`config.mk`:
```
export PLATFORM = asap7
export DESIGN_NAME = deletion_locator_seq
export DESIGN_NICKNAME = d
export VERILOG_FILES = /design/src/rtl/dna_code_pkg.sv /design/src/rtl/dna_syn_mod.sv /design/src/rtl/deletion_locator_seq.sv
export SDC_FILE = /design/constraint.sdc
export NUM_CORES = 1
export LEC_CHECK = 0
export BUFFER_PORTS_ARGS = -buffer_cell BUFx2_ASAP7_75t_R
export CAP_MARGIN = 0
export CORE_MARGIN = 1
export CORE_UTILIZATION = 53
export CORNER = WC
export DETAILED_ROUTE_END_ITERATION = 8
export PLACE_DENSITY_LB_ADDON = 0.25
export RECOVER_POWER = 100
export SLEW_MARGIN = 20
export SYNTH_ARGS = -nofsm -noshare
export SYNTH_HDL_FRONTEND = slang
export SYNTH_SLANG_ARGS = --single-unit
export TNS_END_PERCENT = 1
```
`constraint.sdc`:
```
# times in ps, capacitances in fF
create_clock -name clk -period 1657 [get_ports clk]
set_clock_uncertainty 5 [all_clocks]
set_input_delay 165.7 -clock clk [delete_from_list [all_inputs] [get_ports clk]]
set_output_delay 165.7 -clock clk [all_outputs]
set_load 2 [all_outputs]
```
`src/rtl/dna_code_pkg.sv`:
```
// Shared types and helpers for the DNA single-deletion decode path.
// Quaternary symbols are 2 bits; symbol value 0 stands for weight 4.
package dna_code_pkg;

   typedef logic [1:0] sym_t;

   typedef enum logic [2:0] {
      IDLE,
      SETUP,
      SCAN_A,
      SCAN_B,
      DONE
   } loc_state_e;

   typedef enum logic [1:0] {
      CASE_A,
      CASE_B,
      CASE_C
   } loc_case_e;

   // Weight of a symbol: 1..3 as-is, 0 counts as 4.
   function automatic logic [2:0] sym_val(input sym_t s);
      return (s == 2'd0) ? 3'd4 : {1'b0, s};
   endfunction

endpackage

```
`src/rtl/dna_syn_mod.sv`:
```
// Residue generator for the deletion locator.
// Turns the signed syndrome difference r into delta = r mod 4N in [0,4N)
// and gamma = r mod 4 in 1..4 (a zero residue is reported as 4).
module dna_syn_mod
   import dna_code_pkg::*;
#(
   parameter  int N     = 100,
   parameter  int R_W   = 16,
   localparam int DEL_W = $clog2(N) + 3
) (
   input  logic signed [R_W-1:0]   r,
   output logic        [DEL_W-1:0] delta,
   output logic        [2:0]       gamma
);

   localparam logic signed [R_W-1:0] MOD_S = R_W'(4 * N);

   logic signed [R_W-1:0] rem;

   // Signed remainder truncates toward zero, so fold negative results up.
   always_comb begin
      // NOTE: combinational blocks use blocking '=' so later statements see
      // the value just computed; non-blocking here would read stale values.
      rem = r % MOD_S;
      if (rem < 0) rem = rem + MOD_S;
   end

   assign delta = DEL_W'(rem);
   // Two's complement low bits already give the non-negative residue mod 4.
   assign gamma = sym_val(sym_t'(r[1:0]));

endmodule

```
`src/rtl/deletion_locator_seq.sv`:
```
// Sequential single-deletion locator with valid/ready handshakes.
// Scans one symbol per cycle and reports the deleted position and symbol.
// Optional feature: define DELLOC_NOMATCH_ERR_EN to add the out_err port,
// which flags pointer exhaustion in SCAN_A and a failed search in SCAN_B.
module deletion_locator_seq
   import dna_code_pkg::*;
#(
   parameter  int N     = 100,
   parameter  int A     = 30,
   parameter  int B     = 27,
   parameter  int SYN_W = 14,
   parameter  int SUM_W = 10,
   localparam int IDX_W = $clog2(N)
) (
   input  logic               clk,
   input  logic               rst_n,
   input  logic               in_valid,
   output logic               in_ready,
   input  logic [2*(N-1)-1:0] word_in,
   input  logic [2*(N-1)-1:0] diff_word,
   input  logic [SUM_W-1:0]   diff_sum,
   input  logic [SYN_W-1:0]   inv_syn,
   input  logic               reverse,
   output logic               out_valid,
   input  logic               out_ready,
   output logic [IDX_W-1:0]   miss_index,
   output logic [1:0]         miss_digit
`ifdef DELLOC_NOMATCH_ERR_EN
   ,
   output logic               out_err
`endif
);

   localparam int R_W    = SYN_W + 2;
   localparam int DEL_W  = IDX_W + 3;
   localparam int SUM_X  = SUM_W + 2;
   localparam int CMP_W  = ((SUM_X > DEL_W) ? SUM_X : DEL_W) + 1;
   localparam int WORD_W = 2 * (N - 1);

   localparam logic signed [R_W-1:0] K_A     = R_W'(A);
   localparam logic signed [R_W-1:0] K_B     = R_W'(B);
   localparam logic        [IDX_W-1:0] LAST    = IDX_W'(N - 2);
   localparam logic        [IDX_W-1:0] TOP_IDX = IDX_W'(N - 1);

   loc_state_e state_q, state_d;
   loc_case_e  setup_case;

   logic [WORD_W-1:0] word_q, diff_q;
   logic [SUM_W-1:0]  diff_sum_q;
   logic [SYN_W-1:0]  inv_syn_q;
   logic              reverse_q;

   logic [DEL_W-1:0]  delta_q, delta_d;
   logic [2:0]        gamma_q, gamma_d;
   logic [SUM_X-1:0]  sum_q, sum_d;
   logic [IDX_W-1:0]  cnt_q, cnt_d;
   logic [IDX_W-1:0]  index_d;
   logic [1:0]        digit_d;
`ifdef DELLOC_NOMATCH_ERR_EN
   logic              err_d;
`endif

   logic signed [R_W-1:0] r_val;
   logic [DEL_W-1:0]  syn_delta;
   logic [2:0]        syn_gamma;

   logic [IDX_W-1:0]  sym_idx;
   sym_t              diff_sym, word_sym;
   logic [2:0]        diff_val, word_val, a_val;
   logic [SUM_X-1:0]  sum_a, sum_b;
   logic [CMP_W-1:0]  b_target;

   assign in_ready  = (state_q == IDLE);
   assign out_valid = (state_q == DONE);

   // Residues are only consumed in SETUP, from the captured request.
   assign r_val = (reverse_q ? K_B : K_A) - $signed({2'b00, inv_syn_q});

   dna_syn_mod #(
      .N   (N),
      .R_W (R_W)
   ) u_syn (
      .r     (r_val),
      .delta (syn_delta),
      .gamma (syn_gamma)
   );

   // SCAN_A walks the difference word from the top; SCAN_B from the bottom.
   assign sym_idx  = (state_q == SCAN_A) ? (LAST - cnt_q) : cnt_q;
   assign diff_sym = diff_q[{sym_idx, 1'b0} +: 2];
   assign word_sym = word_q[{cnt_q, 1'b0} +: 2];
   assign diff_val = sym_val(diff_sym);
   assign word_val = sym_val(word_sym);
   // a = gamma - val(word[j]), lifted into 1..4 when not positive.
   assign a_val    = (gamma_q > word_val) ? (gamma_q - word_val)
                                          : (gamma_q + 3'd4 - word_val);
   assign sum_a    = sum_q + SUM_X'(diff_val);
   assign sum_b    = sum_q - SUM_X'(diff_val);
   assign b_target = CMP_W'(a_val) + CMP_W'(sum_q) + CMP_W'({cnt_q, 2'b00});

   // Classify the request by where delta falls relative to diff_sum.
   always_comb begin
      setup_case = CASE_C;
      if (CMP_W'(syn_delta) < CMP_W'(diff_sum_q))
         setup_case = CASE_A;
      else if (CMP_W'(syn_delta) >= CMP_W'(diff_sum_q) + CMP_W'(4))
         setup_case = CASE_B;
   end

   // Next-state and datapath updates for the locator FSM.
   always_comb begin
      // NOTE: every signal gets a default before the case so no path leaves
      // it unassigned; a missed path would infer a latch.
      state_d = state_q;
      delta_d = delta_q;
      gamma_d = gamma_q;
      sum_d   = sum_q;
      cnt_d   = cnt_q;
      index_d = miss_index;
      digit_d = miss_digit;
`ifdef DELLOC_NOMATCH_ERR_EN
      err_d   = out_err;
`endif
      case (state_q)
         IDLE: begin
            if (in_valid) state_d = SETUP;
         end
         SETUP: begin
            delta_d = syn_delta;
            gamma_d = syn_gamma;
            digit_d = syn_gamma[1:0];
            cnt_d   = '0;
`ifdef DELLOC_NOMATCH_ERR_EN
            err_d   = 1'b0;
`endif
            case (setup_case)
               CASE_A: begin
                  sum_d   = '0;
                  state_d = SCAN_A;
               end
               CASE_B: begin
                  sum_d   = SUM_X'(diff_sum_q);
                  state_d = SCAN_B;
               end
               default: begin
                  index_d = TOP_IDX;
                  state_d = DONE;
               end
            endcase
         end
         SCAN_A: begin
            // The threshold is tested on the running sum including this
            // symbol, so the reported index is the count before the step.
            if (CMP_W'(sum_a) >= CMP_W'(delta_q)) begin
               index_d = cnt_q;
               state_d = DONE;
            end else if (cnt_q == LAST) begin
               index_d = LAST;
`ifdef DELLOC_NOMATCH_ERR_EN
               err_d   = 1'b1;
`endif
               state_d = DONE;
            end else begin
               sum_d = sum_a;
               cnt_d = cnt_q + IDX_W'(1);
            end
         end
         SCAN_B: begin
            if (CMP_W'(delta_q) == b_target) begin
               index_d = TOP_IDX - cnt_q;
               state_d = DONE;
            end else if (cnt_q == LAST) begin
               index_d = '0;
`ifdef DELLOC_NOMATCH_ERR_EN
               err_d   = 1'b1;
`endif
               state_d = DONE;
            end else begin
               sum_d = sum_b;
               cnt_d = cnt_q + IDX_W'(1);
            end
         end
         DONE: begin
            if (out_ready) state_d = IDLE;
         end
         default: state_d = IDLE;
      endcase
   end

   // Control state, scan counters and result registers.
   always_ff @(posedge clk or negedge rst_n) begin
      // NOTE: sequential state uses non-blocking '<=' so all registers update
      // together from pre-edge values, independent of statement order.
      if (!rst_n) begin
         state_q    <= IDLE;
         delta_q    <= '0;
         gamma_q    <= '0;
         sum_q      <= '0;
         cnt_q      <= '0;
         miss_index <= '0;
         miss_digit <= '0;
`ifdef DELLOC_NOMATCH_ERR_EN
         out_err    <= 1'b0;
`endif
      end else begin
         state_q    <= state_d;
         delta_q    <= delta_d;
         gamma_q    <= gamma_d;
         sum_q      <= sum_d;
         cnt_q      <= cnt_d;
         miss_index <= index_d;
         miss_digit <= digit_d;
`ifdef DELLOC_NOMATCH_ERR_EN
         out_err    <= err_d;
`endif
      end
   end

   // Request capture on accept.
   always_ff @(posedge clk) begin
      // NOTE: the wide capture registers carry no reset; they are always
      // written at accept before the FSM reads them, so resetting buys nothing.
      if (in_valid && in_ready) begin
         word_q     <= word_in;
         diff_q     <= diff_word;
         diff_sum_q <= diff_sum;
         inv_syn_q  <= inv_syn;
         reverse_q  <= reverse;
      end
   end

endmodule

```
-- Yosys cells after proc, flatten, opt, wreduce, memory -nomap -nowiden
Cells that the tools add are included.
W data, S select, Z words.
- add/sub/neg operators: 13
- div/mod/pow operators: 1
- multiplexer cells: 32
- equality and inequality tests: 17
- order comparisons: 5
- shift-type cells: 2
- reductions and logical operators: 12
- operators with widths (operator ; count):
    $shiftx A198 B9 Y2 ; 2
    $mux W7 ; 9
    $mux W12 ; 4
    $pmux W7 S3 ; 2
    $pmux W12 S3 ; 1
    $mux W3 ; 10
    $pmux W12 S2 ; 1
    $lt A16 B1 Y1 const B ; 1
    $mod A16 B10 Y16 const B ; 1
    $pmux W3 S5 ; 1
    $sub A5 B14 Y15 ; 1
    $sub A7 B7 Y7 const A ; 2
    $add A13 B9 Y13 ; 1
    $add A3 B12 Y13 ; 1
    $eq A10 B13 Y1 ; 1
    $add A12 B3 Y12 ; 1
    $ge A12 B10 Y1 ; 1
    $ne A2 B2 Y1 const B ; 6
    $sub A12 B3 Y12 ; 1
    $add A10 B3 Y11 const B ; 1
    $ge A10 B11 Y1 ; 1
    $add A10 B10 Y10 const B ; 1
    $lt A10 B10 Y1 ; 1
    $mux W10 ; 1
    other kinds (23) ; 30
- register bits: 465
- word-level logic and storage cells: 94
- output and inout bits: 11

-- Longest topological paths before layout
Gate-level depths: netlist (run 1).
- depth after elaboration: 12
- depth in mapped cells: 36

-- Hierarchy
From an unflattened synthesis (run 1), not the netlist that was laid out.
- cell total of the unflattened synthesis: 3112
- area, all modules: 391.531 um^2
- by module, submodules not included (module ; cells an instance ; area each (um^2) ; seq. area each (um^2) ; times used):
    deletion_locator_seq ; 2815 ; 358.274 ; 138.685 ; 1
    dna_syn_mod ; 297 ; 33.257 ; 0.000 ; 1

-- Worst setup path after synthesis (run 1)
Ideal clock, no wire load.
- kind: flip-flop to flip-flop
- from: register cnt_q[1]
- to: register sum_q[0]
- setup time: 40.6 ps
- stages on the path, launching flop included: 36
- period minus slack after synthesis: 1802.0 ps
- arrival time: 1756.4 ps
- data required time: 1611.4 ps
- buffers on the path: 8
- path slack: -145.0 ps
- cell sequence: DFFASRHQNx1 > BUFx2 > BUFx2 > BUFx2 > BUFx2 > BUFx2 > BUFx2 > NAND2x1 > OA211x2 > OA21x2 > OR3x1 > OA211x2 > OA22x2 > BUFx2 > XNOR2x2 > AND3x1 > OR3x1 > FAx1 > INVx1 > FAx1 > MAJx2 > OA21x2 > OA21x2 > OA21x2 > OA22x2 > OR3x1 > AO21x1 > AO21x1 > XOR2x2 > OR5x1 > OR4x1 > OA211x2 > OA211x2 > BUFx6f > OA22x2 > OAI22x1
- word-level cells in the longest chain between the ends: 10
- elaborated cells on any way between the ends: 29
- RTL lines (item ; RTL line ; RTL):
    from (decl) ; deletion_locator_seq.sv:56 ; logic [IDX_W-1:0] cnt_q, cnt_d;
    from (signal assigned) ; deletion_locator_seq.sv:210 ; cnt_q <= cnt_d;
    $shiftx A198 B9 Y2 ; deletion_locator_seq.sv:91 ; assign word_sym = word_q[{cnt_q, 1'b0} +: 2];
    $logic_not A2 Y1 ; dna_code_pkg.sv:23 ; return (s == 2'd0) ? 3'd4 : {1'b0, s};
    $mux W3 ; dna_code_pkg.sv:23 ;
    $sub A3 B3 Y3, or another cell as far along ; deletion_locator_seq.sv:96 ; : (gamma_q + 3'd4 - word_val);
    $mux W3 ; deletion_locator_seq.sv:95 ; assign a_val = (gamma_q > word_val) ? (gamma_q - word_val)
    $add A3 B12 Y13 ; deletion_locator_seq.sv:99 ; assign b_target = CMP_W'(a_val) + CMP_W'(sum_q) + CMP_W'({cnt_q, 2'b00});
    $add A13 B9 Y13 ; deletion_locator_seq.sv:99 ;
    $eq A10 B13 Y1 ; deletion_locator_seq.sv:169 ; if (CMP_W'(delta_q) == b_target) begin
    $ne A2 B2 Y1 (no line) ; n/a ;
    $reduce_and A6 Y1 (no line) ; n/a ;
    to (signal assigned) ; deletion_locator_seq.sv:209 ; sum_q <= sum_d;
    to (decl) ; deletion_locator_seq.sv:55 ; logic [SUM_X-1:0] sum_q, sum_d;
Parallel ways exist; a longest one is shown, timed or not. The select of a mux whose other input is x is not followed.
A chain may end at the register's enable or synchronous reset.

-- Worst setup path after layout (run 1)
- from: register inv_syn_q[0]
- to: register miss_index[3]
- word-level cells in the longest chain between the ends: 11
- elaborated cells on any way between the ends: 14
- RTL lines (item ; RTL line ; RTL):
    from (decl) ; deletion_locator_seq.sv:50 ; logic [SYN_W-1:0] inv_syn_q;
    from (signal assigned) ; deletion_locator_seq.sv:227 ; inv_syn_q <= inv_syn;
    $sub A5 B14 Y15 (*) ; deletion_locator_seq.sv:77 ; assign r_val = (reverse_q ? K_B : K_A) - $signed({2'b00, inv_syn_q});
    $mod A16 B10 Y16 (*) ; dna_syn_mod.sv:24 ; rem = r % MOD_S;
    $lt A16 B1 Y1 or $add A10 B10 Y10 (tied branches) ; dna_syn_mod.sv:25 ; if (rem < 0) rem = rem + MOD_S;
    $mux W10 (*) ; dna_syn_mod.sv:25 ;
    $ge A10 B11 Y1 ; deletion_locator_seq.sv:106 ; else if (CMP_W'(syn_delta) >= CMP_W'(diff_sum_q) + CMP_W'(4))
    $mux W2 ; deletion_locator_seq.sv:106 ;
    $mux W2 (*) ; deletion_locator_seq.sv:104 ; if (CMP_W'(syn_delta) < CMP_W'(diff_sum_q))
    $eq A2 B1 Y1 or $logic_not A2 Y1 (tied branches) ; deletion_locator_seq.sv:136 ; case (setup_case)
    $reduce_or A2 Y1 (no line) (*) ; n/a ;
    $ne A2 B2 Y1 (no line) (*) ; n/a ;
    $reduce_and A4 Y1 (no line) (*) ; n/a ;
    to (signal assigned) ; deletion_locator_seq.sv:211 ; miss_index <= index_d;
    to (decl) ; deletion_locator_seq.sv:26 ; output logic [IDX_W-1:0] miss_index,
Every way passes the cells marked *; elsewhere a longest branch is shown, timed or not.

==> results.txt, run 1 <==
CTS tree -> built
GRT Residual Overflow -> 0
Rel. slew slack -> -0.7434
GPL Wtd Cong -> 0.6083
CP most frequent cell -> XNOR2x2
CP Data Required Time -> 1784 ps
First-iteration detailed-routing DRC count -> 660
Total Routing Usage GR -> 0.1300
# port buffers -> 435
Die Span Y -> 28.41 um
Post-DP HPWL -> 6.701 mm
M4 Wirelength -> 1.054 mm
Vias in the first global route -> 26150
Routed WL -> 9.131 mm
Tcrit/Tclk final -> 0.9992
Clock tree sinks -> 460
DRC Markers -> 0
FF+latch count, synth -> 460
Number of routed nets with antenna violations -> 0
CP max stage delay -> 87 ps
CP bufs+invs -> 4
Synth area leaders -> DFFHQNx1 (33%), AO21x1 (13%), NOR2x1 (11%), OA211x2 (5.7%), NAND2x1 (4.7%)
Wl on M2 -> 3.334 mm
Cts hold-fix bufs -> 0
Core area -> 690.2 um2
Share of post-route cells with drive strength above 1 -> 0.3471
WL/cell -> 2.485 um
Final Max Tran Viols -> 587
Yosys top cell area share -> 0.3322
FF-to-FF setup slack -> 1 ps
Status -> finished with violations
I/O pin cnt -> 436
RSZ-0062 raised after global routing -> true
Final setup fails -> 0
Sequential fraction of the synthesis area -> 0.3722
Root buffer cell -> BUFx8
Post-Syn Area -> 369.5 um2
Capturing element type of the critical path -> flip-flop
WP data arrival -> 1783 ps
Number of max-cap violations -> 0
Min-Delay Path Class -> in2async
CP Max Fanout -> 7
Area after DPL -> 404.2 um2
Crit Path Class -> reg2reg
Drt pass-1 iters -> 4
Fin nets -> 3846
Starting Density -> 0.5354
Routed wl M3 -> 4.361 mm
Post-layout min period -> 1656 ps
Peak Freq -> 604.0 MHz
Startpoint types -> flip-flop
Site Rows -> 97
Die W -> 28.41 um
Synth async-reset ratio -> 0.08478
Hold_ws -> 31.19 ps
Clock slew at reported path FFs -> 26 ps
Yosys cell types -> 49
Slowest stage cell on the critical path -> DFFHQNx1
Syn-to-layout area delta -> 14.37%
Failing checks -> max-slew violations
Ant. Diodes -> 0
Area leader, netlist -> DFFHQNx1
Clock Path Buffers -> 3
Largest net degree at the start of global routing -> 83
Depth of the CTS H-tree -> 1
Avg Vias per Cell -> 7.642
CP top delay family -> compound AO/OA/AOI/OAI gates
Die area -> 806.8 um2
Vias post-DR -> 28080
Total CTS buffers -> 27
Ys flop type -> DFFHQNx1
Mapped Cells -> 2957
Post-layout util -> 0.6124
Finished Cell Area -> 422.6 um2
Slew at the pin closest to its max-slew limit -> 557.9 ps
Synth Area per Inst -> 0.1250 um2
Final hold viol count -> 0
First-pass GRT wire length -> 13.65 mm
Worst-Skew Late Latency -> 148 ps
Yosys warns -> 1
[cell type report]
class	instances	area, um2
repair buffers	595	45.72
clock buffers	41	11.36
fillers	3630	267.5
well taps	243	7.086
inverters	202	8.967
flip-flops and latches	460	137.5
tie cells	39	1.706
clock inverters	9	1.691
multi-input cells	2085	208.6
[state kept, by name, indices dropped and copies added, names as in the netlist, 2 cells and up]
signal / count
sum_q: 12
state_q: 3
diff_sum_q: 10
gamma_q: 2
inv_syn_q: 14
delta_q: 7
diff_q: 198
miss_index: 7
cnt_q: 7
word_q: 198
[cells in the final DEF, fill, tap and decap left out, drive strengths merged, types with 4 or more instances in the layout]
cell         n
AND2       117
AND3        55
AND4        14
AND5         5
AO21       542
AO211        7
AO22         8
AO221       13
AO222        5
AO32        21
AOI21       36
AOI211       9
AOI22        4
BUF        636
DFFASRHQN   39
DFFHQN     421
FA          11
INV        208
MAJ         11
NAND2      199
NAND3        5
NOR2       454
NOR3         7
OA21        53
OA211      181
OA22        10
OA31        12
OAI21       33
OR2         35
OR3        121
OR4         13
OR5          7
TIEHI       39
XNOR2       70
XOR2        16
[through the flow]
step	instances	worst slack, ps	setup TNS (ps)
global route	3674	-30.68	-503.6
finish	3674	1.253	0
detailed placement	3569	-43.58	-577.9
floorplan	2995	-45.65	-634.3
global placement	3567	-10.88	-75.08
CTS	3639	-1.853	-2.932
[final timing paths]
| check | start | to | cells after the start |
|---|---|---|---|
| max in group asynchronous | rst_n | cnt_q[3] | 2 |
| setup / recovery | inv_syn_q[0] | miss_index[3] | 32 |
| hold / removal | rst_n | gamma_q[2] | 1 |
| setup reg to reg | inv_syn_q[0] | miss_index[3] | 32 |
| min in group clk | diff_word[162] | diff_q[162] | 2 |
| hold reg to reg | inv_syn_q[1] | gamma_q[2] | 2 |
[metal layers]
metal / part of all wire / global-route usage
M7: 0 / 0
M6: 0.00044 / 0
M5: 0.041 / 0.02921
M4: 0.12 / 0.03453
M3: 0.48 / 0.2642
M2: 0.37 / 0.3064
[Yosys cell counts, types with 3 or more instances]
library cell,n
AND5x1,5
AOI211x1,9
NAND2x1,199
DFFHQNx1,421
OA31x2,12
NAND3x1,5
XOR2x2,16
OAI22x1,3
XNOR2x2,68
AND3x1,55
OR5x1,7
AO21x1,539
AO32x1,21
AOI21x1,36
NOR2x1,452
AO222x2,5
AO21x2,3
BUFx2,206
AO31x2,3
INVx1,201
AOI22x1,4
MAJx2,11
DFFASRHQNx1,39
AO221x1,12
OA21x2,53
OR4x1,13
OA211x2,180
AND4x1,14
BUFx6f,4
AO22x1,8
AO211x2,7
OAI21x1,33
NOR3x1,7
OR2x2,35
AND2x2,116
FAx1,11
OA22x2,10
OR3x1,120
[repair_timing]
action	4_1_cts	5_1_grt
gates resized for setup	8	48
pin swaps	16	49
cloned	2	5
endpoints found under the setup margin	23	25
setup buffers	18	26
[logic make-up after synthesis]
family / count (synthesis) / synth area share
compound gates: 944 / 0.2653
xor+xnor: 85 / 0.03693
fa+ha+maj: 22 / 0.009982
buf+inv: 414 / 0.06664
flops: 460 / 0.3722
other cells: 1 / 0.0001184
simple gates: 1031 / 0.2488
Power of run 1 is left out: the tool's default activity adds up to more than one toggle a clock period on the data nets, which glitch-free logic cannot reach.
==> inputs of run 2 (changes only) <==
- ABC_AREA: not set -> 1
==> run 2 against run 1 <==
- the flow finishes with violations (max-slew violations, negative setup slack)
- register-to-register slack lost 63 ps
- area after synthesis is 0.43% higher
- die area is 0.40% higher
- setup slack got worse by 63 ps
- utilization up 0.79 points
- first-iteration DRC count rose by 4.1%
- sequential share of layout area is 0.48 points lower
- clock-buffer cell count is 1 lower
- hold slack worse by 22 ps
- largest cell class unchanged
==> results.txt, run 2 <==
Status -> finished with violations
Failing checks -> max-slew violations, negative setup slack
FF-to-FF setup slack -> -62 ps
Synth async-reset ratio -> 0.08478
CP bufs+invs -> 12
Top cells by count, synth -> NAND2x1 (472), DFFHQNx1 (421), AO21x1 (386), OA21x2 (368), INVx1 (236)
Clock Path Buffers -> 3
Rel. slew slack -> -1.014
Total Routing Usage GR -> 0.1335
CP Max Fanout -> 8
Fin nets -> 3910
Worst-Skew Late Latency -> 147 ps
Number of routed nets with antenna violations -> 0
Commonest non-fill, non-tap cell in the layout -> BUFx2
Final hold viol count -> 0
Number of max-cap violations -> 0
Clock tree sinks -> 460
M3 Track Usage GR -> 0.2590
WL/cell -> 2.474 um
Worst setup margin -> -62.14 ps
Vias in the first global route -> 26210
GPL Wtd Cong -> 0.6164
Capturing element type of the critical path -> flip-flop
Reg2Reg Depth -> 51
Routed WL -> 9.242 mm
Tcrit/Tclk final -> 1.038
Post-layout util -> 0.6203
Die area -> 810.1 um2
Synth Area per Inst -> 0.1261 um2
Commonest cells after routing, fill and taps aside -> BUFx2 (605), NAND2x1 (467), DFFHQNx1 (421)
R2r startpoint -> reverse_q
Cts hold-fix bufs -> 0
Slew at the pin closest to its max-slew limit -> 644.3 ps
Post-DP HPWL -> 7.104 mm
DRC Markers -> 0
RSZ-0062 raised after global routing -> true
Ys flop type -> DFFHQNx1
Slowest stage cell on the critical path -> DFFHQNx1
Depth of the CTS H-tree -> 1
Synth area leaders -> DFFHQNx1 (33%), NAND2x1 (11%), OA21x2 (10%), AO21x1 (9.1%), AOI21x1 (4.0%)
Startpoint types -> flip-flop
Avg Vias per Cell -> 7.536
# port buffers -> 435
CP max stage delay -> 96 ps
Vias post-DR -> 28160
GRT Residual Overflow -> 0
I/O pin cnt -> 436
Yosys top cell area share -> 0.3308
Root buffer cell -> BUFx8
Largest net degree at the start of global routing -> 96
Crit Path Class -> reg2reg
Ant. Diodes -> 0
Final setup fails -> 23
Grt peak-use layer -> M2
Yosys warns -> 1
Drt pass-1 iters -> 4
CP Data Required Time -> 1758 ps
FF+latch count, synth -> 460
Worst R2R End -> sum_q[9]
Sequential fraction of the synthesis area -> 0.3706
M4 Track Usage GR -> 0.03723
Final Max Tran Viols -> 708
Core area -> 691.6 um2
Total CTS buffers -> 26
Die Span Y -> 28.46 um
WP data arrival -> 1820 ps
Die W -> 28.46 um
Site Rows -> 97
CTS tree -> built
Starting Density -> 0.5367
Syn-to-layout area delta -> 15.58%
Mapped Cells -> 2944
Most frequent cell after synthesis -> NAND2x1
Share of post-route cells with drive strength above 1 -> 0.3713
Post-Syn Area -> 371.1 um2
Yosys cell types -> 43
M2 Use GR -> 0.3244
First-pass GRT wire length -> 13.88 mm
Area leader, netlist -> DFFHQNx1
First-iteration detailed-routing DRC count -> 687
Top Registers -> diff_q: 198 flops, word_q: 198 flops, inv_syn_q: 14 flops
Min-Delay Path Class -> in2async
Peak Freq -> 581.7 MHz
TNS Setup -> -1099 ps
CP top delay family -> compound AO/OA/AOI/OAI gates
Clock slew at reported path FFs -> 27 ps
Crit path from -> reverse_q
Post-layout min period -> 1719 ps
CP most frequent cell -> AOI21x1
run 2: cell count changes after synthesis, sizes merged, moves of 96 or more:
cell	before	now
AO21	542	387
NAND2	199	495
OA21	53	368
OR3	121	25
OA211	180	13
NOR2	453	110
run 2: per-stage QoR:
| step | setup slack (ps) | instance area, um2 | hold WS (ps) | instances |
|---|---|---|---|---|
| 2_1_floorplan | -161.1 | 373.1 | 88.76 | 2982 |
| 3_3_place_gp | -26.81 | 414.1 | 90.97 | 3666 |
| 3_5_place_dp | -82.51 | 414.6 | 90.56 | 3668 |
| 4_1_cts | -57.82 | 428.2 | 6.801 | 3721 |
| 5_1_grt | -144.6 | 429.0 | 3.127 | 3736 |
| 6_report | -62.14 | 429.0 | 9.593 | 3736 |
run 2: worst max path at each step:
| stage | end | cells past startpoint | slack, ps |
|---|---|---|---|
| after floorplan | sum_q[10] | 50 | -161 |
| after global placement | sum_q[0] | 51 | -27 |
| after detailed placement | sum_q[4] | 51 | -83 |
| after CTS | sum_q[5] | 53 | -58 |
| after global routing | sum_q[5] | 50 | -145 |
| final | sum_q[9] | 51 | -62 |
run 2: logic make-up (layout without fill, tap and decap cells):
logic type,Yosys count,count (layout),synth area share
AO/OA/AOI/OAI,1078,1078,0.3006
AND/OR/NAND/NOR,869,869,0.2159
flip-flops,460,460,0.3706
buffers and inverters,433,944,0.06745
XOR/XNOR,86,86,0.03716
adder cells (fa/ha/maj),17,17,0.008171
other,1,39,0.0001179
run 2: area by class of cell:
| type | instances | area, um2 |
|---|---|---|
| Fill cell | 3591 | 262.6 |
| Inverter | 241 | 10.95 |
| Tie cell | 39 | 1.706 |
| Multi-Input combinational cell | 2050 | 208.9 |
| Clock buffer | 40 | 11.33 |
| Clock inverter | 7 | 1.371 |
| Tap cell | 243 | 7.086 |
| Sequential cell | 460 | 137.5 |
| Timing Repair Buffer | 656 | 50.10 |
run 2: repair_timing:
item	in CTS	in global routing
resized for setup	14	17
endpoints found under the setup margin	24	30
gates cloned	1	0
pin swaps	18	55
setup buffers	5	13
run 2: routing by layer:
metal  vias up  part of all wire  wire length, um
M4         338              0.13             1180
M2       15030              0.36             3369
M7           -                 0                0
M3        1914              0.46             4272
M1       10870                 -                -
M6           0                 0                0
M5           2             0.045              420
Power of run 2 is left out for the same reason.
==> inputs of run 3 (changes only) <==
- GPL_TIMING_DRIVEN: not set -> 0
- SETUP_SLACK_MARGIN: not set -> 10.0
==> run 3 against run 2 <==
- the flow finishes with violations (negative setup slack)
- final cell count is 2.2% higher
- register-to-register slack worse by 49 ps
- maximum frequency is 2.8% lower
- design area is 1.7% higher
- die area stayed put
- critical path depth is 1 higher
- hold slack better by 36 ps
- first-iteration DRC count is 2.5% higher
- global-route usage is 2.1 points higher
- wire length is 16% higher
- setup slack worse by 49 ps
- sequential share of layout area is 0.54 points lower
==> results.txt, run 3 (synthesized netlist as in run 2, its figures left out) <==
Commonest non-fill, non-tap cell in the layout -> BUFx2
WL/cell -> 2.804 um
Status -> finished with violations
Total CTS buffers -> 26
Starting Density -> 0.5367
Peak Freq -> 565.6 MHz
Min-Delay Path Class -> in2reg
# port buffers -> 435
Cts hold-fix bufs -> 0
I/O pin cnt -> 436
Worst setup margin -> -111.0 ps
Final setup fails -> 29
Post-layout util -> 0.6309
Crit Path Class -> reg2reg
Clock tree sinks -> 460
First-pass GRT wire length -> 15.46 mm
Drt pass-1 iters -> 6
Clock Path Buffers -> 3
HP Start -> word_in[131]
Post-DP HPWL -> 8.351 mm
Depth of the CTS H-tree -> 1
Fillers -> 3679
Startpoint types -> flip-flop
Die Span Y -> 28.46 um
Site Rows -> 97
Final hold viol count -> 0
Rel. slew slack -> 0.01810
Clock slew at reported path FFs -> 26 ps
Top Registers -> diff_q: 198 flops, word_q: 198 flops, inv_syn_q: 14 flops
R2r startpoint -> reverse_q
TNS Setup -> -2484 ps
WP data arrival -> 1871 ps
CP max stage delay -> 82 ps
GRT Residual Overflow -> 0
Vias in the first global route -> 27370
DRC Markers -> 0
CTS tree -> built
Die area -> 810.1 um2
WHS Endpoint -> word_q[131]
Area after DPL -> 411.9 um2
Slowest stage cell on the critical path -> DFFHQNx1
Root buffer cell -> BUFx8
Syn-to-layout area delta -> 17.56%
Failing checks -> negative setup slack
Die W -> 28.46 um
First-iteration detailed-routing DRC count -> 704
Core area -> 691.6 um2
Vias post-DR -> 29910
Number of routed nets with antenna violations -> 0
Worst-Skew Late Latency -> 149 ps
Commonest cells after routing, fill and taps aside -> BUFx2 (666), NAND2x1 (461), DFFHQNx1 (421)
Capturing element type of the critical path -> flip-flop
Tcrit/Tclk final -> 1.067
Final Max Tran Viols -> 0
Fin nets -> 3990
Slew at the pin closest to its max-slew limit -> 314.2 ps
Number of max-cap violations -> 0
Share of post-route cells with drive strength above 1 -> 0.3917
Finished Cell Area -> 436.3 um2
Avg Vias per Cell -> 7.836
CP Max Fanout -> 6
FF-to-FF setup slack -> -111 ps
Worst R2R End -> sum_q[4]
RSZ-0062 raised after global routing -> true
Total Routing Usage GR -> 0.1542
Routed WL -> 10.70 mm
Min-Delay Path Depth -> 2
Ant. Diodes -> 0
Post-layout min period -> 1768 ps
Largest net degree at the start of global routing -> 40
Reg2Reg Depth -> 52
GPL Wtd Cong -> 0.6459
CP Data Required Time -> 1760 ps
[run 3: layout make-up]
cell class | instances | area, um2 | area share
plain buffers | 192 | 17.31 | 0.03967
clock buffers | 38 | 9.739 | 0.02232
clock inverters | 10 | 1.210 | 0.002774
inverters | 241 | 11.04 | 0.02530
multi-input cells | 2050 | 209.9 | 0.4812
flip-flops and latches | 460 | 137.5 | 0.3153
well taps | 243 | 7.086 | 0.01624
tie cells | 39 | 1.706 | 0.003910
repair buffers | 544 | 40.72 | 0.09334
[run 3: critical path: cells and delay by family (launching register included)]
family / cells / cell delay, ps
flops: 1 / 82
buf+inv: 10 / 320
simple gates: 20 / 524
compound gates: 20 / 700
fa+ha+maj: 1 / 34
xor+xnor: 1 / 51
[run 3: what timing repair did]
action                     in CTS  in global routing
setup buffers                  85                 22
hold endpoints to repair        0                  0
cloned                          2                  0
pin swaps                      81                 62
resized for setup             107                 25
setup endpoints to repair      34                 32
[run 3: worst max path at each step]
stage | to | startpoint
finish | sum_q[4] | reverse_q
global route | sum_q[4] | reverse_q
floorplan | sum_q[10] | reverse_q
CTS | sum_q[4] | reverse_q
detailed placement | cnt_q[6] | cnt_q[0]
global placement | cnt_q[6] | cnt_q[0]
[run 3: metrics by stage]
| step | hold WS (ps) | cells | setup WS (ps) |
|---|---|---|---|
| finish | 46.00 | 3817 | -111.0 |
| global route | 40.06 | 3817 | -189.2 |
| CTS | 43.40 | 3795 | -110.2 |
| detailed placement | 90.75 | 3660 | -412.2 |
| global placement | 91.01 | 3660 | -403.4 |
| floorplan | 88.76 | 2982 | -161.1 |
[run 3: per-layer routing]
metal,GRT usage,routed length [um],share of wire,up-vias
M2,0.3497,3573,0.33,16000
M5,0.03629,457,0.043,12
M1,-,-,-,11030
M6,0,1,0.000093,2
M7,0,4,0.00037,-
M3,0.3150,5106,0.48,2462
M4,0.05159,1558,0.15,405
Power of run 3 is left out for the same reason.
